`src/rtl/adc_frame_pkg.sv`:
```
// Shared types and helpers for the LTC ADC frame aligner behind the ISERDES receiver.
package adc_frame_pkg;

    typedef enum logic [2:0] {
        IDLE,
        CHECK,
        SLIP,
        WAIT,
        LOCKED
    } state_t;

    localparam logic [7:0] DEFAULT_FRAME_PATTERN = 8'hF0;

    // Lane A carries the odd sample bits, lane B the even ones.
    function automatic logic [15:0] interleave(input logic [7:0] a, input logic [7:0] b);
        logic [15:0] r;
        r = '0;
        for (int k = 0; k < 8; k++) begin
            r[2*k+1] = a[k];
            r[2*k]   = b[k];
        end
        return r;
    endfunction

endpackage

```
`src/rtl/adc_frame_aligner.sv`:
```
// Bitslips the ISERDES until the frame word matches, tracks lock, and re-interleaves
// the two DDR lanes into 16-bit samples.
module adc_frame_aligner
    import adc_frame_pkg::*;
#(
    parameter logic [7:0] FRAME_PATTERN = DEFAULT_FRAME_PATTERN,
    parameter int         SLIP_WAIT     = 16,
    parameter int         MATCH_COUNT   = 64,
    parameter int         LOSS_COUNT    = 4,
    parameter int         MAX_SLIPS     = 8
) (
    input  logic        sample_clk,
    input  logic        reset,
    input  logic        enable,
    input  logic [7:0]  frame_word,
    input  logic [7:0]  data_a,
    input  logic [7:0]  data_b,
    output logic        bitslip,
    output logic        locked,
    output logic        align_err,
    output logic [3:0]  slip_count,
    output logic [15:0] sample_out,
    output logic        sample_valid
);

    localparam int MW = $clog2(MATCH_COUNT + 1);
    localparam int LW = $clog2(LOSS_COUNT + 1);
    localparam int WW = $clog2(SLIP_WAIT + 1);
    localparam int RW = $clog2(MAX_SLIPS + 1);

    localparam logic [MW-1:0] MATCH_LAST = MW'(MATCH_COUNT - 1);
    localparam logic [LW-1:0] LOSS_LAST  = LW'(LOSS_COUNT - 1);
    localparam logic [WW-1:0] WAIT_LAST  = WW'(SLIP_WAIT - 1);
    localparam logic [RW-1:0] ROT_LAST   = RW'(MAX_SLIPS - 1);

    state_t        state;
    logic [MW-1:0] match_cnt;
    logic [LW-1:0] loss_cnt;
    logic [WW-1:0] wait_cnt;
    logic [RW-1:0] rot_cnt;
    logic          match;

    assign match = (frame_word == FRAME_PATTERN);

    always_ff @(posedge sample_clk or posedge reset) begin
        if (reset) begin
            state        <= IDLE;
            match_cnt    <= '0;
            loss_cnt     <= '0;
            wait_cnt     <= '0;
            rot_cnt      <= '0;
            bitslip      <= 1'b0;
            locked       <= 1'b0;
            align_err    <= 1'b0;
            slip_count   <= '0;
            sample_out   <= '0;
            sample_valid <= 1'b0;
        end else begin
            sample_valid <= enable & locked;
            if (enable) begin
                sample_out <= interleave(data_a, data_b);
            end
            // NOTE: default-low here makes bitslip a one-cycle pulse; only SLIP raises it.
            bitslip <= 1'b0;

            if (!enable) begin
                state      <= IDLE;
                match_cnt  <= '0;
                loss_cnt   <= '0;
                wait_cnt   <= '0;
                rot_cnt    <= '0;
                locked     <= 1'b0;
                align_err  <= 1'b0;
                slip_count <= '0;
            end else begin
                case (state)
                    IDLE: begin
                        state <= CHECK;
                    end
                    CHECK: begin
                        if (match) begin
                            rot_cnt <= '0;
                            if (match_cnt == MATCH_LAST) begin
                                state    <= LOCKED;
                                locked   <= 1'b1;
                                loss_cnt <= '0;
                            end else begin
                                match_cnt <= match_cnt + MW'(1);
                            end
                        end else begin
                            match_cnt <= '0;
                            state     <= SLIP;
                        end
                    end
                    SLIP: begin
                        bitslip  <= 1'b1;
                        wait_cnt <= '0;
                        state    <= WAIT;
                        if (slip_count != 4'hF) begin
                            slip_count <= slip_count + 4'd1;
                        end
                        // A full rotation without any match means the pattern can never align.
                        if (rot_cnt == ROT_LAST) begin
                            align_err <= 1'b1;
                            rot_cnt   <= '0;
                        end else begin
                            rot_cnt <= rot_cnt + RW'(1);
                        end
                    end
                    WAIT: begin
                        if (wait_cnt == WAIT_LAST) begin
                            state <= CHECK;
                        end else begin
                            wait_cnt <= wait_cnt + WW'(1);
                        end
                    end
                    LOCKED: begin
                        if (match) begin
                            loss_cnt <= '0;
                            rot_cnt  <= '0;
                        end else if (loss_cnt == LOSS_LAST) begin
                            locked    <= 1'b0;
                            match_cnt <= '0;
                            loss_cnt  <= '0;
                            state     <= SLIP;
                        end else begin
                            loss_cnt <= loss_cnt + LW'(1);
                        end
                    end
                    default: begin
                        state <= IDLE;
                    end
                endcase
            end
        end
    end

endmodule

```
`config.mk`:
```
export PLATFORM = ihp-sg13g2
export DESIGN_NAME = adc_frame_aligner
export DESIGN_NICKNAME = d
export VERILOG_FILES = /design/src/rtl/adc_frame_pkg.sv /design/src/rtl/adc_frame_aligner.sv
export SDC_FILE = /design/constraint.sdc
export NUM_CORES = 1
export LEC_CHECK = 0
export ABC_CLOCK_PERIOD_IN_PS = 1500
export BUFFER_PORTS_ARGS = -buffer_cell sg13g2_buf_2
export CORE_UTILIZATION = 35
export DETAILED_ROUTE_END_ITERATION = 7
export GPL_TIMING_DRIVEN = 0
export PLACE_DENSITY = 0.62
export SLEW_MARGIN = 20
export SYNTH_ARGS = -nofsm -noshare
export SYNTH_HDL_FRONTEND = slang
export SYNTH_SLANG_ARGS = --single-unit
```
`constraint.sdc`:
```
create_clock -name sample_clk -period 1.5 [get_ports sample_clk]
set_input_delay 0.225 -clock sample_clk [delete_from_list [all_inputs] [get_ports sample_clk]]
set_output_delay 0.225 -clock sample_clk [all_outputs]
set_load 0.05 [all_outputs]
```
==> results.json, run 1 <==
{
  "multi_input_area_um2": 1650,
  "cp_top_family": "compound AO/OA/AOI/OAI gates",
  "worst_slew_pin_slew_ns": 0.321,
  "die_x_um": 143,
  "cp.depth": 7,
  "startpoint": "state[1]",
  "maxCapViolCount": 0,
  "relSlewSlack_pct": 87.2,
  "drtIter0Drc": 108,
  "status": "complete, no violations",
  "ios": 51,
  "num-fill-cells": 708,
  "area_growth_pct": 16.8,
  "critPathRequiredTime_ns": 1.61,
  "route.metal4.wl_um": 100,
  "hpwlAfterDp_um": 5900,
  "synth_top_area_share_pct": 55.1,
  "drtPass1Iterations": 4,
  "fin_area_um2": 4780,
  "fin_ws_ns": 0.205,
  "wirelength_um": 7590,
  "synth.yosys.seq_area_share_pct": 55.1,
  "dpl.cell_count": 286,
  "cts_max_path_buffers": 2,
  "yosysWarnings": 1,
  "rsz0062_at_grt": "false",
  "rows": 28,
  "coreArea_um2": 11400,
  "grt_pass1_vias": 1887,
  "drtAntennaViolNets": 0,
  "synthCells": 223,
  "fmax_ghz": 0.772,
  "crit_end": "match_cnt[1]",
  "p_switching_uw": 479,
  "cts_buffers": 9,
  "pwr-share-comb_pct": 11.7,
  "slowest_delay_ns": 0.31,
  "nets": 324,
  "highest_layer": "Metal5",
  "cts_setup_buffers": 0,
  "grt_pass1_wl_um": 11700,
  "tritoncts": "done",
  "critPathKind": "flop to flop",
  "r2r_slack_ns": 0.21,
  "p_sw_share_pct": 19.0,
  "pwr-share-clk_pct": 19.6,
  "ys_seq_elements": 46,
  "synth_cell_types": 33,
  "ys.flop_type": "dfrbpq_1",
  "floorplan.initialDensity_pct": 36.0,
  "startpoint_type": "flop",
  "ctsHoldBuffers": 0,
  "setup_viol": 0,
  "fin_crit_sh_pct": 86.3,
  "syn_area_um2": 4090,
  "syn-num-nets": 250,
  "port_buffers": 49,
  "cts_resized": 0,
  "power_density_nw_per_um2": 528,
  "maxSlewViolCount": 0,
  "worstPathMaxFanout": 8,
  "grtUsageTotal_pct": 5.07,
  "worstRegToRegCells": 7,
  "grt_max_degree": 9,
  "fin_setup_tns_ns": 0,
  "drv_fanout": 0,
  "cp_slowest_cell": "a221oi_1",
  "nWellTaps": 0,
  "synthTopCellsByArea": "dfrbpq_1 55%, mux2_1 7.5%, o21ai_1 5.1%, a21oi_1 3.3%, nand2_1 2.8%",
  "holdWs_ns": 0.187,
  "worstPathArrival_ns": 1.41,
  "final_layout_size_suffix_gt1_share_pct": 23.9,
  "cts.clk_slew.worst_paths_ns": 0.05,
  "whs_path_depth": 2,
  "via_count": 1866,
  "stdcell_count": 297,
  "antenna_found_initial": 0,
  "die_height_um": 143,
  "metal3_length_um": 3670,
  "cts.sinks": 46,
  "vdd.ir_drop.worst_mv": 6.56,
  "final_cell_mix": "49 x buf_2, 46 x dfrbpq_1, 23 x o21ai_1",
  "crit_path_end_kind": "flop",
  "gp_congestion": 0.490,
  "r2r_start": "state[1]",
  "path_buf_inv": 2,
  "overflow": 0,
  "leakage_nw": 435,
  "hp-class": "primary input to flop",
  "diodes": 0,
  "cts-htree-levels": 3,
  "yosys.area.top_type": "dfrbpq_1",
  "layout.cells.most_common": "buf_2",
  "pre_cts_ws_ns": -0.000430,
  "fin_crit_ns": 1.29,
  "cp_cell_sequence": "buf_4, buf_1, nor2_1, and4_2, a221oi_1, a21o_1, o21ai_1",
  "final_util_pct": 42.0,
  "power_frac_seq_pct": 68.7,
  "syn_avg_cell_area_um2": 18.3,
  "post_drt_wl_per_cell_um": 25.6,
  "hold_viol_final": 0,
  "via_per_inst": 6.28,
  "drcViolationCount": 0,
  "r2r_end": "match_cnt[1]",
  "finalClockSkew_ns": 0.00638,
  "seq_area_um2": 2250,
  "dieArea_um2": 20500,
  "wl_metal2_um": 3820,
  "placed_area_um2": 4640,
  "clock_latency_ns": 0.23,
  "root_buffer": "buf_4",
  "power_mw": 2.52,
  "p_int_mw": 2.04
}
-- per-layer routing --
metal / up-vias / global-route usage (%)
Metal2: 850 / 12.1
Metal3: 36 / 8.53
Metal1: 978 / -
Metal4: 2 / 0
Metal5: - / 0
-- layout make-up --
type                            count  share of cell area [%]
Multi-Input combinational cell    156                    34.6
Timing Repair Buffer               63                    11.4
Buffer                              8                    2.39
Clock inverter                      2                   0.228
Clock buffer                        9                    2.73
Inverter                           13                    1.48
Sequential cell                    46                    47.2
-- power by group through the flow --
stage	Combinational (mW)	Clock (mW)	Sequential, mW
after floorplan	0.120	0	1.83
after global placement	0.287	0	1.75
after detailed placement	0.297	0	1.75
after CTS	0.299	0.510	1.73
after global routing	0.320	0.560	1.74
final	0.296	0.494	1.73
-- worst min-delay path by stage --
stage	from	end	slack (ns)
2_1_floorplan	loss_cnt[2]	loss_cnt[2]	0.25
3_3_place_gp	loss_cnt[2]	loss_cnt[2]	0.26
3_5_place_dp	rot_cnt[3]	rot_cnt[3]	0.27
4_1_cts	data_b[0]	sample_out[0]	0.18
5_1_grt	data_b[0]	sample_out[0]	0.16
6_report	data_b[0]	sample_out[0]	0.19
-- flip-flops by register name, indices dropped and copies added, names as in the netlist --
name / cells
match_cnt: 7
locked: 1
align_err: 1
sample_out: 16
sample_valid: 1
bitslip: 1
state: 3
loss_cnt: 3
rot_cnt: 4
wait_cnt: 5
slip_count: 4
-- synth_stat cells, types with 3 or more instances --
cell type / count
a21o_1: 5
a21oi_1: 15
a221oi_1: 3
a22oi_1: 3
and2_1: 4
buf_1: 4
buf_8: 3
dfrbpq_1: 46
inv_1: 13
mux2_1: 17
nand2_1: 16
nand2b_1: 3
nand3_1: 11
nand4_1: 6
nor2_1: 15
nor2b_1: 6
nor3_1: 8
nor4_1: 3
o21ai_1: 23
-- cells by family (layout without fill, tap and decap cells) --
family | after synthesis | in the layout | synth area share (%)
AOI/OAI and AO/OA | 49 | 49 | 11.8
DFF | 46 | 46 | 55.1
xor gates and xnor gates | 3 | 3 | 1.06
buffers and inverters | 21 | 95 | 4.52
muxes | 17 | 17 | 7.54
and+or+nand+nor | 87 | 87 | 20.0
No activity file was read; power rests on OpenSTA's default activity.
==> run 2, diff against run 1 <==
Settings changed: BUFFER_PORTS_ARGS -buffer_cell sg13g2_buf_2 to unset, DONT_BUFFER_PORTS set to 1, PLACE_DENSITY 0.62 to 0.57.
==> run 2 against run 1 <==
Sequential power increased by 5%. Critical path type unchanged. Register-to-register slack about the same. Worst setup slack lost 0.0057 ns. Global-route usage shrank 0.35 points. Largest power group unchanged. Fmax is 0.44% lower. First-iteration DRC count fell by 37%. Critical path depth stayed put. Critical endpoint unchanged. Clock skew about the same. Die area unchanged. Non-clock buffer count down 48. Flip-flop and latch count is the same. Cell count decreased by 16%.
==> results.json, run 2 (synthesized netlist as in run 1, its figures left out) <==
{
  "root_buffer": "buf_4",
  "p_sw_share_pct": 18.8,
  "worstPathMaxFanout": 8,
  "cts-htree-levels": 3,
  "placed_area_um2": 4200,
  "critPathRequiredTime_ns": 1.61,
  "post_drt_wl_per_cell_um": 28.2,
  "antenna_found_initial": 0,
  "hp-class": "primary input to flop",
  "pre_cts_ws_ns": 0.00854,
  "fin_crit_ns": 1.30,
  "worstPathArrival_ns": 1.41,
  "pwr-share-clk_pct": 20.0,
  "via_per_inst": 6.64,
  "tritoncts": "done",
  "drtPass1Iterations": 4,
  "fmax_ghz": 0.769,
  "vdd.ir_drop.worst_mv": 4.61,
  "drtAntennaViolNets": 0,
  "ctsHoldBuffers": 0,
  "grtUsageTotal_pct": 4.71,
  "layout.cells.most_common": "dfrbpq_1",
  "cts.sinks": 46,
  "cts_setup_buffers": 0,
  "final_layout_size_suffix_gt1_share_pct": 8.84,
  "wirelength_um": 7020,
  "route.metal4.wl_um": 89,
  "die_x_um": 143,
  "setup_viol": 0,
  "maxSlewViolCount": 0,
  "gp_congestion": 0.445,
  "wl_metal2_um": 3490,
  "die_height_um": 143,
  "grt_pass1_wl_um": 10700,
  "final_util_pct": 38.2,
  "relSlewSlack_pct": 86.9,
  "p_switching_uw": 463,
  "area_growth_pct": 6.12,
  "via_count": 1653,
  "status": "complete, no violations",
  "grt_max_degree": 9,
  "reg.largest.list": "sample_out x16, match_cnt x7, wait_cnt x5",
  "cts_max_path_buffers": 2,
  "largest_reg_flops": 16,
  "drcViolationCount": 0,
  "power_mw": 2.47,
  "crit_path_end_kind": "flop",
  "floorplan.initialDensity_pct": 36.0,
  "fin_crit_sh_pct": 86.7,
  "coreArea_um2": 11400,
  "finalClockSkew_ns": 0.00611,
  "rsz0062_at_grt": "false",
  "startpoint_type": "flop",
  "port_buffers": 0,
  "hpwlAfterDp_um": 5390,
  "nets": 276,
  "critPathKind": "flop to flop",
  "dieArea_um2": 20500,
  "maxCapViolCount": 0,
  "p_int_mw": 2.00,
  "pwr-share-comb_pct": 6.4,
  "power_frac_seq_pct": 73.6,
  "overflow": 0,
  "nWellTaps": 0,
  "clock_latency_ns": 0.23,
  "final_cell_mix": "46 x dfrbpq_1, 23 x o21ai_1, 19 x buf_1",
  "fin_ws_ns": 0.200,
  "diodes": 0,
  "drv_fanout": 0,
  "leakage_nw": 457,
  "fin_area_um2": 4340,
  "rows": 28,
  "worst_slew_pin_slew_ns": 0.328,
  "ios": 51,
  "hold_viol_final": 0,
  "cts_buffers": 9,
  "grt_pass1_vias": 1684,
  "cts_resized": 0,
  "top_register": "sample_out",
  "num-fill-cells": 717,
  "cts.clk_slew.worst_paths_ns": 0.05,
  "metal3_length_um": 3430,
  "drtIter0Drc": 68,
  "power_density_nw_per_um2": 568
}
run 2: final timing paths:
check	slack (ns)	to	depth (start not counted)	from
hold reg to reg	0.27	loss_cnt[2]	1	loss_cnt[2]
setup reg to reg	0.20	match_cnt[1]	7	state[1]
min in group asynchronous	0.27	state[2]	2	reset
setup / recovery	0.20	match_cnt[1]	7	state[1]
hold / removal	0.12	sample_out[15]	1	data_a[7]
max in group asynchronous	0.69	match_cnt[5]	4	reset
run 2: stage by stage:
| step | cells | hold slack (ns) | TNS [ns] |
|---|---|---|---|
| floorplan | 223 | 0.254 | 0 |
| global placement | 223 | 0.268 | -3.22 |
| detailed placement | 238 | 0.266 | 0 |
| CTS | 249 | 0.106 | 0 |
| global route | 249 | 0.0923 | 0 |
| finish | 249 | 0.120 | 0 |
run 2: power groups by stage:
stage	Combinational (mW)	Clock, mW	Sequential (mW)
after floorplan	0.120	0	1.83
after global placement	0.148	0	1.84
after detailed placement	0.158	0	1.84
after CTS	0.160	0.511	1.82
after global routing	0.177	0.555	1.82
final	0.158	0.492	1.82
run 2: final cells by class:
cell class	count	area, um^2	area share [%]
clock buffers	9	131	3.01
multi-input cells	156	1650	38.1
repair buffers	15	109	2.51
inverters	13	70.8	1.63
clock inverters	2	10.9	0.251
plain buffers	8	114	2.63
flip-flops and latches	46	2250	51.9
run 2: routing by layer:
metal   vias to the layer above  share of wire (%)  GRT usage [%]
Metal5                        -               0.16              0
Metal4                        2                1.3          0.114
Metal3                       12                 49           8.00
Metal2                      762                 50           11.1
Metal1                      877                  -              -
run 2: critical path, cell delays in order, from the launching register on:
cell and delay, ns:
dfrbpq_1 0.18, buf_4 0.09, buf_1 0.16, nor2_1 0.09, and4_2 0.12, a221oi_1 0.30
a21o_1 0.19, o21ai_1 0.05
==> run 3, diff against run 2 <==
Settings changed: CORE_UTILIZATION 35 to 31, PLACE_DENSITY 0.57 to 0.52.
==> run 3 against run 2 <==
Via count increased by 0.60%. Worst setup slack got worse by 0.0017 ns. Cell count shrank 0.40%. Die area rose by 9.7%. Cell area is 0.17% lower. First-iteration DRC count grew 34%. Clock power is essentially flat. Power is 0.16% higher. Critical path depth unchanged. Critical path type unchanged. Critical endpoint is now slip_count[2]. Largest cell class unchanged. Highest routed layer is now Metal4.
==> results.json, run 3 (synthesized netlist as in run 1, its figures left out) <==
{
  "cts_max_path_buffers": 2,
  "power_density_nw_per_um2": 570,
  "largest_reg_flops": 16,
  "drcViolationCount": 0,
  "via_count": 1663,
  "grt_pass1_wl_um": 11200,
  "fin_crit_ns": 1.30,
  "grt_pass1_vias": 1755,
  "wl_metal2_um": 3500,
  "stdcell_count": 248,
  "nWellTaps": 0,
  "startpoint_type": "flop",
  "diodes": 0,
  "hp-class": "primary input to flop",
  "top_register": "sample_out",
  "fin_setup_tns_ns": 0,
  "metal3_length_um": 3660,
  "port_buffers": 0,
  "cts_buffers": 9,
  "gp_congestion": 0.475,
  "antenna_found_initial": 0,
  "cts-htree-levels": 3,
  "dieArea_um2": 22500,
  "coreArea_um2": 13000,
  "worstPathMaxFanout": 8,
  "die_x_um": 150,
  "root_buffer": "buf_4",
  "hold_viol_final": 0,
  "maxSlewViolCount": 0,
  "grtUsageTotal_pct": 4.53,
  "ctsHoldBuffers": 0,
  "crit_path_end_kind": "flop",
  "power_mw": 2.47,
  "wirelength_um": 7220,
  "fin_crit_sh_pct": 86.8,
  "hpwlAfterDp_um": 5620,
  "vdd.ir_drop.worst_mv": 3.39,
  "final_cell_mix": "46 x dfrbpq_1, 23 x o21ai_1, 18 x buf_1",
  "final_util_pct": 33.5,
  "ios": 51,
  "die_height_um": 150,
  "leakage_nw": 557,
  "route.metal4.wl_um": 57,
  "fmax_ghz": 0.768,
  "dpl.cell_count": 237,
  "rows": 30,
  "post_drt_wl_per_cell_um": 29.1,
  "drtPass1Iterations": 4,
  "drtAntennaViolNets": 0,
  "maxCapViolCount": 0,
  "floorplan.initialDensity_pct": 31.6,
  "finalClockSkew_ns": 0.00828,
  "area_growth_pct": 5.94,
  "drv_fanout": 0,
  "setup_viol": 0,
  "rsz0062_at_grt": "false",
  "drtIter0Drc": 91,
  "critPathKind": "flop to flop",
  "cts_setup_buffers": 0,
  "tritoncts": "done",
  "clock_latency_ns": 0.23,
  "critPathRequiredTime_ns": 1.62,
  "grt_max_degree": 9,
  "status": "complete, no violations",
  "overflow": 0,
  "layout.cells.most_common": "dfrbpq_1",
  "cts.clk_slew.worst_paths_ns": 0.05,
  "worstPathArrival_ns": 1.42,
  "reg.largest.list": "sample_out x16, match_cnt x7, wait_cnt x5",
  "relSlewSlack_pct": 86.7,
  "cts_resized": 0,
  "final_layout_size_suffix_gt1_share_pct": 8.87,
  "worst_slew_pin_slew_ns": 0.333,
  "nets": 275,
  "via_per_inst": 6.71,
  "cts.sinks": 46
}
run 3: worst paths after layout:
check | start | cells past startpoint | slack (ns) | to
min | data_b[4] | 1 | 0.12 | sample_out[8]
min in group asynchronous | reset | 2 | 0.34 | sample_out[7]
max reg2reg | state[1] | 7 | 0.20 | slip_count[2]
max | state[1] | 7 | 0.20 | slip_count[2]
min reg2reg | loss_cnt[2] | 1 | 0.27 | loss_cnt[2]
max in group asynchronous | reset | 3 | 0.78 | sample_out[8]
run 3: cell type report:
class                   instances  area, um^2
plain buffers                   8         114
clock buffers                   9         131
fillers                       828        8620
repair buffers                 14         102
clock inverters                 2        10.9
inverters                      13        70.8
multi-input cells             156        1650
flip-flops and latches         46        2250
run 3: through the flow:
| step | area [um^2] | hold WS, ns | worst slack (ns) |
|---|---|---|---|
| 5_1_grt | 4330 | 0.0978 | 0.0691 |
| 3_3_place_gp | 4090 | 0.266 | -0.0882 |
| 2_1_floorplan | 4090 | 0.254 | 0.264 |
| 6_report | 4330 | 0.124 | 0.198 |
| 3_5_place_dp | 4190 | 0.265 | 0.122 |
| 4_1_cts | 4330 | 0.114 | 0.174 |
run 3: metal layers:
metal	share of wire, %	up-vias	global-route usage [%]
Metal5	0	-	0
Metal1	-	879	-
Metal3	51	12	7.88
Metal2	49	772	10.5
Metal4	0.79	0	0
run 3: where the power goes:
group / switching [mW] / internal [mW] / total (mW)
registers: 0.106 / 1.71 / 1.82
clock network: 0.269 / 0.225 / 0.495
logic: 0.0918 / 0.0671 / 0.159
run 3: critical path, cell delays in order, from the launching register on:
cell and delay (ns):
dfrbpq_1 0.18, buf_4 0.09, buf_1 0.17, nand2b_2 0.17, nor2_2 0.20, nand3_1 0.14
mux2_1 0.16, and2_1 0.08
